--- config.mk ---
export PLATFORM = asap7
export DESIGN_NAME = apb_fsm_controller
export DESIGN_NICKNAME = d
export VERILOG_FILES = /design/src/rtl/apb_fsm_controller.sv
export SDC_FILE = /design/constraint.sdc
export NUM_CORES = 1
export LEC_CHECK = 0
export BUFFER_PORTS_ARGS = -buffer_cell BUFx2_ASAP7_75t_R
export CORE_UTILIZATION = 36
export CORNER = BC
export DETAILED_ROUTE_END_ITERATION = 10
export PLACE_DENSITY = 0.71
export SLEW_MARGIN = 0
export SYNTH_ARGS = -nofsm -noshare
export SYNTH_HDL_FRONTEND = slang
export SYNTH_SLANG_ARGS = --single-unit
export TNS_END_PERCENT = 20
--- constraint.sdc ---
# times in ps, capacitances in fF
create_clock -name Hclk -period 350 [get_ports Hclk]
set_input_delay 52.5 -clock Hclk [delete_from_list [all_inputs] [get_ports Hclk]]
set_output_delay 52.5 -clock Hclk [all_outputs]
set_load 3 [all_outputs]
--- src/rtl/apb_fsm_controller.sv ---
// APB-side sequencer of the AHB-to-APB bridge: turns qualified AHB beats into
// APB SETUP/ENABLE phases and stalls the AHB master through Hreadyout.
module apb_fsm_controller #(
  parameter int                ADDR_W    = 32,
  parameter int                DATA_W    = 32,
  parameter logic [ADDR_W-1:0] SLV0_BASE = 32'h8000_0000,
  parameter logic [ADDR_W-1:0] SLV1_BASE = 32'h8400_0000,
  parameter logic [ADDR_W-1:0] SLV2_BASE = 32'h8800_0000
) (
  input  logic              Hclk,
  input  logic              Hreset,
  input  logic              valid,
  input  logic              Hwrite,
  input  logic              Hwritereg,
  input  logic [ADDR_W-1:0] Haddr,
  input  logic [ADDR_W-1:0] Haddr1,
  input  logic [ADDR_W-1:0] Haddr2,
  input  logic [DATA_W-1:0] Hwdata,
  input  logic [DATA_W-1:0] Hwdata1,
  input  logic              Pready,
  output logic [2:0]        Pselx,
  output logic              Penable,
  output logic              Pwrite,
  output logic [ADDR_W-1:0] Paddr,
  output logic [DATA_W-1:0] Pwdata,
  output logic              Hreadyout
);

  // Peripheral 2's window is the same size as the others and ends right after it.
  localparam logic [ADDR_W-1:0] SLV2_END = SLV2_BASE + (SLV1_BASE - SLV0_BASE);

  typedef enum logic [2:0] {
    ST_IDLE,
    ST_WWAIT,
    ST_READ,
    ST_WRITE,
    ST_WRITEP,
    ST_RENABLE,
    ST_WENABLE,
    ST_WENABLEP
  } state_t;

  state_t            state_q, state_d;
  logic [2:0]        pselx_q, pselx_d;
  logic              penable_q, penable_d;
  logic              pwrite_q, pwrite_d;
  logic [ADDR_W-1:0] paddr_q, paddr_d;
  logic [DATA_W-1:0] pwdata_q, pwdata_d;
  logic              hreadyout_q, hreadyout_d;
  logic              idle_exit;

  function automatic logic [2:0] decode(input logic [ADDR_W-1:0] addr);
    logic [2:0] sel;
    sel = 3'b000;
    if (addr >= SLV0_BASE && addr < SLV1_BASE) begin
      sel = 3'b001;
    end else if (addr >= SLV1_BASE && addr < SLV2_BASE) begin
      sel = 3'b010;
    end else if (addr >= SLV2_BASE && addr < SLV2_END) begin
      sel = 3'b100;
    end
    return sel;
  endfunction

  always_comb begin
    state_d     = state_q;
    pselx_d     = pselx_q;
    penable_d   = penable_q;
    pwrite_d    = pwrite_q;
    paddr_d     = paddr_q;
    pwdata_d    = pwdata_q;
    hreadyout_d = hreadyout_q;
    idle_exit   = 1'b0;

    case (state_q)
      ST_IDLE: begin
        idle_exit = 1'b1;
      end

      ST_READ: begin
        state_d     = ST_RENABLE;
        penable_d   = 1'b1;
        hreadyout_d = 1'b1;
      end

      ST_WWAIT: begin
        paddr_d   = Haddr1;
        pwdata_d  = Hwdata;
        pwrite_d  = 1'b1;
        pselx_d   = decode(Haddr1);
        penable_d = 1'b0;
        if (valid) begin
          state_d     = ST_WRITEP;
          hreadyout_d = 1'b0;
        end else begin
          state_d     = ST_WRITE;
          hreadyout_d = 1'b1;
        end
      end

      ST_WRITE: begin
        penable_d = 1'b1;
        if (valid) begin
          state_d     = ST_WENABLEP;
          hreadyout_d = 1'b0;
        end else begin
          state_d     = ST_WENABLE;
          hreadyout_d = 1'b1;
        end
      end

      ST_WRITEP: begin
        state_d     = ST_WENABLEP;
        penable_d   = 1'b1;
        hreadyout_d = 1'b0;
      end

      ST_RENABLE, ST_WENABLE: begin
        if (Pready) begin
          idle_exit = 1'b1;
        end else begin
          hreadyout_d = 1'b0;
        end
      end

      ST_WENABLEP: begin
        if (Pready) begin
          penable_d = 1'b0;
          // The pending beat is two stages back for a write but one stage back for a read.
          if (Hwritereg) begin
            paddr_d  = Haddr2;
            pwdata_d = Hwdata1;
            pselx_d  = decode(Haddr2);
            pwrite_d = 1'b1;
            if (valid) begin
              state_d     = ST_WRITEP;
              hreadyout_d = 1'b0;
            end else begin
              state_d     = ST_WRITE;
              hreadyout_d = 1'b1;
            end
          end else begin
            state_d     = ST_READ;
            paddr_d     = Haddr1;
            pwrite_d    = 1'b0;
            pselx_d     = decode(Haddr1);
            hreadyout_d = 1'b0;
          end
        end else begin
          hreadyout_d = 1'b0;
        end
      end

      default: begin
        state_d = ST_IDLE;
      end
    endcase

    if (idle_exit) begin
      penable_d = 1'b0;
      if (valid && !Hwrite) begin
        state_d     = ST_READ;
        paddr_d     = Haddr;
        pwrite_d    = 1'b0;
        pselx_d     = decode(Haddr);
        hreadyout_d = 1'b0;
      end else begin
        state_d     = valid ? ST_WWAIT : ST_IDLE;
        pselx_d     = 3'b000;
        hreadyout_d = 1'b1;
      end
    end
  end

  always_ff @(posedge Hclk) begin
    if (Hreset) begin
      state_q     <= ST_IDLE;
      pselx_q     <= 3'b000;
      penable_q   <= 1'b0;
      pwrite_q    <= 1'b0;
      paddr_q     <= '0;
      pwdata_q    <= '0;
      hreadyout_q <= 1'b1;
    end else begin
      state_q     <= state_d;
      pselx_q     <= pselx_d;
      penable_q   <= penable_d;
      pwrite_q    <= pwrite_d;
      paddr_q     <= paddr_d;
      pwdata_q    <= pwdata_d;
      hreadyout_q <= hreadyout_d;
    end
  end

  assign Pselx     = pselx_q;
  assign Penable   = penable_q;
  assign Pwrite    = pwrite_q;
  assign Paddr     = paddr_q;
  assign Pwdata    = pwdata_q;
  assign Hreadyout = hreadyout_q;

endmodule

==> key figures, run 1 <==
Run status
  • Status: finished clean

Yosys
  • Largest cells by area after synthesis: DFFHQNx1 35%, OA21x2 12%, AO222x2 9.2%
  • Synth unique cells: 29
  • Most frequent cells after synthesis: 89 x INVx1, 73 x DFFHQNx1, 70 x OA21x2
  • Post-Synthesis Cells: 501
  • Fraction of registers with async set/reset: 0%
  • Synthesized net count: 667
  • Synth area leader: DFFHQNx1
  • Synth warn: 1
  • Cell with the most instances after synthesis: INVx1
  • Synth Flop Type: DFFHQNx1
  • Avg Inst Size Synth: 0.121 um^2
  • Sequential share of the synthesized area: 35.0%
  • Mapped Area: 60.9 um^2
  • Flops & latches, synth: 73
  • Post-synth top area share: 35.0%

Layout
  • Post-Route Utilization: 48.3%
  • N_diodes: 0
  • Final nets: 877
  • Share of cells above drive strength 1: 60.1%
  • Area grow syn2layout: 30.5%

Detailed routing
  • Vias/cell: 6.77
  • Drt drc: 0
  • First drt pass iteration count: 4
  • Initial DRC Count: 153
  • WL per Instance: 2.10 um
  • DRT antenna net count: 0
  • Vias post-DR: 5475
  • Drt total wl: 1700 um

Timing
  • Worst-Margin Slew: 162 ps
  • Final hold vios: 0
  • Max Slew Vio Count: 0
  • Clock Skew: 1.95 ps
  • Slew headroom: 49.3%
  • Crit share post-route: 75.1%
  • Highest clock rate: 3810 MHz
  • Min Clock Period, post-route: 263 ps
  • Final setup viols: 0
  • Hold slack: 23.4 ps
  • Setup tns final: 0 ps
  • RSZ-0062 raised after global routing: no

Worst setup path
  • Req. time, crit path: 390 ps
  • Setup CP Type: flip-flop to flip-flop
  • Cell family with most CP delay: simple AND/OR/NAND/NOR gates
  • WP data arrival: 302 ps
  • CP Max Fanout: 65
  • Critical path's slowest cell: DFFHQNx1
  • Reg2reg setup slack: 87 ps
  • CP bufs+invs: 1
  • RR Startpoint: state_q[1]
  • FF-to-FF End: Pwdata[11]
  • Critical path startpoint category: flip-flop
  • Max stage delay on crit path: 74 ps
  • Cell Chain, Critical Path: NOR2x1 -> AND3x1 -> OAI21x1 -> BUFx6f -> NAND2x1 -> OA211x2
  • Crit end category: flip-flop
  • Reg2reg path depth: 6

Place
  • Gpl congestion: 0.557
  • Final HPWL DP: 1300 um
  • Buffers on Ports: 235

Floorplan
  • I/O pins: 236
  • Starting density of the core: 37.0%
  • Core box area: 164 um^2
  • Die H: 15.0 um
  • DIE AREA: 225 um^2
  • Width of the die: 15.0 um
  • Core Rows: 47

Global routing
  • Vias in the first global route: 5394
  • Largest net degree at the start of global routing: 66
  • First-pass GRT wire length: 2620 um
  • GRT overflow: 0
  • M2 Track Usage GR: 19.8%
  • Grt M4 use: 4.52%
  • Top Usage Layer GRT: M2
  • M3 usage: 16.0%
  • GRT Overall Usage: 9.01%

Power
  • Total power: 1.78 mW
  • Comb pwr share: 52.6%
  • Clock share of power: 11.9%
  • Sequential power share: 35.5%
  • Pint: 1.11 mW
  • Net switching power: 0.665 mW
  • Leak pwr: 47.4 nW
  • Worst VDD drop: 3.91 mV
  • Power Density: 22400 mW/mm^2
  • Sw Share: 37.4%

Min path
  • WHS Endpoint: Penable
  • WHS Path Cells: 2
  • Launch point of the worst hold path: Hreset
  • Worst min path class: input port to flip-flop

CTS
  • Post-CTS Setup Inserts: 0
  • CTS tree: built
  • CTS H-tree lvls: 3
  • Clock sinks: 73
  • CTS Hold Bufs: 0
  • Clock Latency Late Sink: 46 ps
  • Clk root buf: BUFx4
  • Cts repair resizes: 0
  • CTS buffer count: 9
  • CTS Buffer Depth: 2
  • Register clock-pin slew on the reported worst setup and hold paths: 17 ps

Flow run
  • Max Cap Violations: 0
## metrics by stage
step                      worst slack (ps)  area [um^2]  instances
after floorplan                        158         60.9        501
after global placement                 101         77.9        794
after detailed placement              97.3         77.9        794
after CTS                              100         79.4        809
after global routing                  87.6         79.4        809
final                                 87.3         79.4        809
## state kept, by name, summed over array words and instances (netlist names)
name,cells
Pwrite,1
state_q,3
Paddr,32
Hreadyout,1
Pselx,3
Pwdata,32
Penable,1
## layout make-up
type                            instances  area (um^2)
Fill cell                             887         85.0
Multi-Input combinational cell        297         32.2
Sequential cell                        73         21.3
Timing Repair Buffer                  241         17.7
Inverter                               89         3.89
Tap cell                               94         2.74
Clock buffer                           11         1.27
Clock inverter                          4        0.321
## placed cells by master, fill, tap and decap left out, types with 2 or more instances in the layout
cell and instances:
DFFHQNx1 73, AO31x2 2, OR3x1 5, AO222x2 32, INVx3 3, AOI211x1 2
AND3x1 9, BUFx4 9, AND4x1 2, AO32x1 2, OA21x2 70, NAND2x1 35
AO21x1 42, AOI21x1 2, BUFx3 5, INVx1 89, OA211x2 33, BUFx2 235
OR4x1 11, AND2x2 35, NOR2x1 5, OAI21x1 2
## power groups by stage
stage / combinational, mW / clock, mW / sequential, mW
after floorplan: 0.752 / 0 / 0.618
after global routing: 0.969 / 0.224 / 0.639
final: 0.934 / 0.211 / 0.632
after detailed placement: 0.928 / 0 / 0.645
after global placement: 0.921 / 0 / 0.643
after CTS: 0.932 / 0.215 / 0.632
## logic make-up (layout without fill, tap and decap cells)
logic type      Yosys count  in the layout  synth area share (%)
compound gates          190            190                  36.6
buf+inv                 131            345                  12.1
simple gates            106            106                  16.1
flops                    73             73                  35.0
xor+xnor                  1              1                 0.287
## per-layer routing
layer	vias up	routed length (um)
M1	2169	-
M2	2780	661
M3	429	715
M4	97	219
M5	0	98
M6	0	0
M7	-	0
## how the worst max path moves through the flow
stage,from,to,cells after the start
2_1_floorplan,Pready,Pwdata[10],7
3_3_place_gp,state_q[0],Paddr[1],5
3_5_place_dp,state_q[0],Paddr[5],5
4_1_cts,state_q[2],Paddr[2],5
5_1_grt,state_q[1],Paddr[3],5
6_report,state_q[1],Pwdata[11],6
(Power assumes the default switching activity.)
==> inputs of run 2 (changes only) <==
--- a/config.mk
+++ b/config.mk
@@ -5,11 +5,12 @@
 export SDC_FILE = /design/constraint.sdc
 export NUM_CORES = 1
 export LEC_CHECK = 0
+export ABC_AREA = 1
 export BUFFER_PORTS_ARGS = -buffer_cell BUFx2_ASAP7_75t_R
 export CORE_UTILIZATION = 36
 export CORNER = BC
 export DETAILED_ROUTE_END_ITERATION = 10
-export PLACE_DENSITY = 0.71
+export PLACE_DENSITY = 0.69
 export SLEW_MARGIN = 0
 export SYNTH_ARGS = -nofsm -noshare
 export SYNTH_HDL_FRONTEND = slang
==> constraint.sdc (replaced) <==
# times in ps, capacitances in fF
create_clock -name Hclk -period 260 [get_ports Hclk]
set_input_delay 39 -clock Hclk [delete_from_list [all_inputs] [get_ports Hclk]]
set_output_delay 39 -clock Hclk [all_outputs]
set_load 3 [all_outputs]
==> key figures, run 2 <==
Run status
  • Status: finished clean

Layout
  • Most frequent cells in the layout: 236 x BUFx2, 101 x INVx1, 81 x AOI21x1, 73 x DFFHQNx1, 53 x AO21x1
  • N_diodes: 0 (unchanged)
  • Share of cells above drive strength 1: 43.6% (-17 points)
  • Leading cell type in the layout, fill and taps excluded: BUFx2
  • Area grow syn2layout: 28.8%
  • Final nets: 1002 (+14%)

Place
  • Final HPWL DP: 1470 um (+13%)
  • Buffers on Ports: 235 (unchanged)
  • Gpl congestion: 0.555 (-0.39%)

Yosys
  • Most frequent cells after synthesis: 101 x INVx1, 81 x AOI21x1, 73 x DFFHQNx1
  • Synth Flop Type: DFFHQNx1
  • Avg Inst Size Synth: 0.117 um^2 (-3.9%)
  • Synth unique cells: 29 (unchanged)
  • Post-Synthesis Cells: 613 (+22%)
  • Cell with the most instances after synthesis: INVx1
  • Synth area leader: DFFHQNx1
  • Sequential share of the synthesized area: 29.8% (-5.2 points)
  • Largest cells by area after synthesis: DFFHQNx1 30%, AOI21x1 13%, OA21x2 6.8%
  • Fraction of registers with async set/reset: 0% (unchanged)
  • Post-synth top area share: 29.8% (-5.2 points)
  • Flops & latches, synth: 73 (unchanged)
  • Compound-Gate Fraction of Synth Area: 38.4% (+1.7 points)
  • Mapped Area: 71.5 um^2 (+18%)
  • Synth warn: 1 (unchanged)
  • Adder-Cell Fraction of Synth Area: 0% (unchanged)
  • Synthesized net count: 779 (+17%)
  • Largest family of logic cells by synthesized area: compound AO/OA/AOI/OAI gates
  • XOR/XNOR share of the synthesized area: 0% (-0.29 points)
  • Post-synthesis simple-gate area fraction: 19.9% (+3.8 points)

CTS
  • CTS Buffer Depth: 2 (unchanged)
  • Clk root buf: BUFx4
  • Register clock-pin slew on the reported worst setup and hold paths: 19 ps (about the same)
  • Post-CTS Setup Inserts: 0 (unchanged)
  • CTS H-tree lvls: 3 (unchanged)
  • Clock Latency Late Sink: 47 ps (about the same)
  • Cts repair resizes: 0 (unchanged)
  • CTS Hold Bufs: 0 (unchanged)
  • CTS tree: built
  • Clock sinks: 73 (unchanged)
  • CTS buffer count: 9 (unchanged)

Floorplan
  • DIE AREA: 259 um^2 (+15%)
  • I/O pins: 236 (unchanged)
  • Core box area: 193 um^2 (+18%)
  • Die H: 16.1 um (+7.3%)
  • Width of the die: 16.1 um (+7.3%)
  • Core Rows: 51 (+8.5%)
  • Starting density of the core: 37.0% (about the same)

Worst setup path
  • CP Max Fanout: 46 (-29%)
  • RR Startpoint: state_q[1]
  • Req. time, crit path: 295 ps (-95 ps)
  • Crit path from: state_q[1]
  • Setup CP Type: flip-flop to flip-flop
  • Crit end category: flip-flop
  • Critical path startpoint category: flip-flop
  • WP data arrival: 278 ps (-24 ps)

Timing
  • Clock Skew: 2.28 ps (+0.337 ps)
  • Slew headroom: 59.3% (+10 points)
  • Setup tns final: 0 ps (unchanged)
  • Max Slew Vio Count: 0 (unchanged)
  • RSZ-0062 raised after global routing: no
  • Crit share post-route: 93.6% (+19 points)
  • Highest clock rate: 4110 MHz (+7.9%)
  • Worst-Margin Slew: 130 ps (-32.0 ps)
  • Final setup viols: 0 (unchanged)
  • Min Clock Period, post-route: 243 ps (-19.3 ps)
  • Final hold vios: 0 (unchanged)

Detailed routing
  • Vias post-DR: 5825 (+6.4%)
  • WL per Instance: 1.92 um (-8.4%)
  • First drt pass iteration count: 4 (unchanged)
  • Drt drc: 0 (unchanged)
  • Initial DRC Count: 85 (-44%)
  • Vias/cell: 6.18 (-8.6%)
  • DRT antenna net count: 0 (unchanged)
  • Drt total wl: 1810 um (+6.6%)

Global routing
  • GRT Overall Usage: 8.58% (-0.43 points)
  • Top Usage Layer GRT: M2
  • M3 usage: 14.0% (-2.1 points)
  • M2 Track Usage GR: 19.6% (-0.19 points)
  • GRT overflow: 0 (unchanged)
  • Grt M4 use: 6.54% (+2.0 points)
  • Vias in the first global route: 5650 (+4.7%)
  • First-pass GRT wire length: 2850 um (+8.6%)
  • Largest net degree at the start of global routing: 47 (-29%)

Power
  • Power Density: 27700 mW/mm^2 (+24%)
  • Total power: 2.55 mW (+44%)
  • Worst VDD drop: 6.03 mV (+54%)
  • Leak pwr: 54.8 nW (+15%)

Min path
  • Worst min path class: input port to flip-flop
  • Launch point of the worst hold path: Haddr[21]

Flow run
  • Max Cap Violations: 0 (unchanged)
==> run 2: area by class of cell <==
cell class,instances,area (um^2)
multi-input combinational,394,41.8
sequential,73,21.3
tap,102,2.97
clock inverter,3,0.248
fill,1051,101
inverter,105,4.69
clock buffer,12,1.66
timing repair buffer,253,19.5
==> run 2: path summary, 6_finish.rpt <==
check                            endpoint  slack (ps)  cells past startpoint
worst min-delay path            Paddr[21]           4                      3
worst max-delay path            Paddr[11]          17                      7
worst min register to register   Pselx[2]          47                      3
worst max register to register  Paddr[11]          17                      7
==> run 2: routing by layer <==
metal	part of all wire [%]	wire, um	vias to the layer above
M7	0	0	-
M6	0	0	0
M5	4.2	75	0
M4	16	288	68
M3	39	704	410
M2	41	739	2911
M1	-	-	2436
==> run 2: logic make-up after synthesis <==
kind of cell           count (synthesis)
buffers and inverters                146
flip-flops                            73
AND/OR/NAND/NOR                      150
AO/OA/AOI/OAI                        244
==> run 2: where the power goes <==
| group | switching [mW] | leakage [nW] | internal [mW] | total [mW] |
|---|---|---|---|---|
| clock | 0.160 | 1.59 | 0.171 | 0.331 |
| combinational | 0.782 | 41.3 | 0.602 | 1.38 |
| sequential | 0.125 | 11.8 | 0.715 | 0.840 |
| total | 1.07 | 54.8 | 1.49 | 2.55 |
==> run 2: through the flow <==
step           worst slack (ps)  instance area, um^2  hold slack (ps)  std cells  util, %
5_1_grt                    15.8                 92.2            0.448        942     47.7
3_3_place_gp               32.9                 90.3             46.2        927     46.7
4_1_cts                    31.4                 92.2             1.68        942     47.7
3_5_place_dp               30.1                 90.3             46.6        927     46.7
2_1_floorplan              52.1                 71.5             42.0        613        -
6_report                   16.6                 92.2             3.95        942     47.7
==> run 2: critical path: stages, from the launching register on <==
cell,delay (ps)
DFFHQNx1,59
NAND2x2,19
NOR2x1,17
INVx1,23
NAND3x2,24
BUFx24,25
OAI21x1,15
AOI21x1,12
==> inputs of run 3 (changes only) <==
--- a/config.mk
+++ b/config.mk
@@ -5,12 +5,11 @@
 export SDC_FILE = /design/constraint.sdc
 export NUM_CORES = 1
 export LEC_CHECK = 0
-export ABC_AREA = 1
 export BUFFER_PORTS_ARGS = -buffer_cell BUFx2_ASAP7_75t_R
 export CORE_UTILIZATION = 36
 export CORNER = BC
 export DETAILED_ROUTE_END_ITERATION = 10
-export PLACE_DENSITY = 0.69
+export PLACE_DENSITY = 0.71
 export SLEW_MARGIN = 0
 export SYNTH_ARGS = -nofsm -noshare
 export SYNTH_HDL_FRONTEND = slang
==> key figures, run 3 (same netlist as run 1, synthesis figures left out) <==
Timing
  • Worst-Margin Slew: 98.7 ps (-31.6 ps)
  • Final hold vios: 0 (unchanged)
  • Slew headroom: 69.1% (+9.9 points)
  • Min Clock Period, post-route: 230 ps (-13.3 ps)
  • Highest clock rate: 4350 MHz (+5.8%)
  • Setup tns final: 0 ps (unchanged)
  • Worst setup margin: 30.0 ps (+13.3 ps)
  • Final setup viols: 0 (unchanged)
  • Crit share post-route: 88.5% (-5.1 points)
  • RSZ-0062 raised after global routing: no
  • Clock Skew: 1.98 ps (-0.306 ps)
  • Max Slew Vio Count: 0 (unchanged)
  • Hold slack: 9.79 ps (+5.84 ps)

Worst setup path
  • Crit end category: flip-flop
  • Critical path startpoint category: flip-flop
  • WP data arrival: 274 ps (-4 ps)
  • FF-to-FF End: Paddr[10]
  • CP Max Fanout: 32 (-30%)
  • Reg2reg path depth: 5 (-2)
  • RR Startpoint: state_q[1]
  • Setup CP Type: flip-flop to flip-flop
  • Req. time, crit path: 304 ps (+9 ps)
  • Reg2reg setup slack: 30 ps (+13 ps)

Global routing
  • Largest net degree at the start of global routing: 53 (+13%)
  • GRT Overall Usage: 8.86% (+0.28 points)
  • Vias in the first global route: 5389 (-4.6%)
  • First-pass GRT wire length: 2600 um (-8.8%)
  • GRT overflow: 0 (unchanged)

CTS
  • CTS Buffer Depth: 2 (unchanged)
  • Clk root buf: BUFx4
  • Clock sinks: 73 (unchanged)
  • Clock Latency Late Sink: 46 ps (about the same)
  • CTS Hold Bufs: 0 (unchanged)
  • CTS H-tree lvls: 3 (unchanged)
  • CTS buffer count: 9 (unchanged)
  • Register clock-pin slew on the reported worst setup and hold paths: 17 ps (-2 ps)
  • CTS tree: built
  • Cts repair resizes: 0 (unchanged)
  • Post-CTS Setup Inserts: 0 (unchanged)

Floorplan
  • Die H: 15.0 um (-6.8%)
  • Width of the die: 15.0 um (-6.8%)
  • I/O pins: 236 (unchanged)
  • Core box area: 164 um^2 (-15%)
  • Core Rows: 47 (-7.8%)
  • DIE AREA: 225 um^2 (-13%)
  • Starting density of the core: 37.0% (about the same)

Detailed routing
  • Vias/cell: 6.67 (+7.8%)
  • WL per Instance: 2.03 um (+5.6%)
  • Initial DRC Count: 154 (+81%)
  • Drt total wl: 1650 um (-8.5%)
  • DRT antenna net count: 0 (unchanged)
  • First drt pass iteration count: 4 (unchanged)
  • Vias post-DR: 5439 (-6.6%)
  • Drt drc: 0 (unchanged)

Power
  • Worst VDD drop: 6.34 mV (+5.2%)
  • Total power: 2.42 mW (-5.2%)
  • Power Density: 30100 mW/mm^2 (+8.8%)
  • Leak pwr: 48.5 nW (-11%)

Min path
  • Worst min path class: input port to flip-flop
  • WHS Path Cells: 2 (-1)
  • Launch point of the worst hold path: Hreset
  • WHS Endpoint: Penable

Layout
  • Cell area after layout: 80.3 um^2 (-13%)
  • Post-Route Utilization: 48.8% (+1.1 points)
  • Final nets: 883 (-12%)
  • Share of cells above drive strength 1: 60.5% (+17 points)
  • N_diodes: 0 (unchanged)
  • Most frequent cells in the layout: 238 x BUFx2, 89 x INVx1, 73 x DFFHQNx1, 70 x OA21x2, 42 x AO21x1
  • Final std cells w/o fill: 816 (-13%)
  • Fill cell count: 841 (-20%)
  • Area grow syn2layout: 31.9%
  • Leading cell type in the layout, fill and taps excluded: BUFx2

Flow run
  • Max Cap Violations: 0 (unchanged)

Place
  • Post-placement cell area: 78.5 um^2 (-13%)
  • Buffers on Ports: 235 (unchanged)
  • Final HPWL DP: 1290 um (-12%)
  • Dpl cells: 800 (-14%)
  • Placement Setup Slack: 34.9 ps (+4.76 ps)
  • Gpl congestion: 0.562 (+1.2%)

Run status
  • Status: finished clean
## run 3: cell types whose count changed in the layout (fill, tap and decap cells not counted), sizes merged, moves of 9 or more
cell    previous run  this run
AND3              18         9
INV              108        90
AOI21             81         2
AOI211            15         2
OAI21             34         2
OR4                0        11
AO222              0        32
NOR2              45         5
NAND2             46        35
OA21              48        70
AO21              53        42
OA211              1        33
OAI22             11         0
## run 3: worst max-delay path, stage by stage (launching register included)
cell	delay (ps)
DFFHQNx1	60
NOR2x1	28
AND3x1	20
OA21x2	45
AO222x2	46
OA21x2	17
## run 3: routing by layer
| layer | global-route usage [%] | routed length [um] | share of wire [%] |
|---|---|---|---|
| M7 | 0 | 0 | 0 |
| M6 | 0 | 0 | 0 |
| M5 | 3.84 | 92 | 5.6 |
| M4 | 4.92 | 249 | 15 |
| M3 | 15.0 | 681 | 41 |
| M2 | 20.1 | 629 | 38 |
## run 3: how the worst max path moves through the flow
stage,startpoint,end,slack (ps)
floorplan,state_q[1],Pwdata[10],69
global placement,state_q[0],Paddr[18],39
finish,state_q[1],Paddr[10],30
global route,state_q[1],Paddr[10],26
CTS,state_q[1],Paddr[10],34
detailed placement,state_q[1],Paddr[15],35
## run 3: cell type report
type	instances	area, um^2	area share (%)
clock buffers	15	1.72	2.14
clock inverters	1	0.0729	0.0908
inverters	89	3.89	4.85
multi-input cells	297	32.2	40.1
flip-flops and latches	73	21.3	26.5
well taps	94	2.74	3.41
repair buffers	247	18.4	22.9
## run 3: power by group
part,internal [mW],switching (mW)
logic,0.644,0.637
clock network,0.160,0.146
registers,0.731,0.102
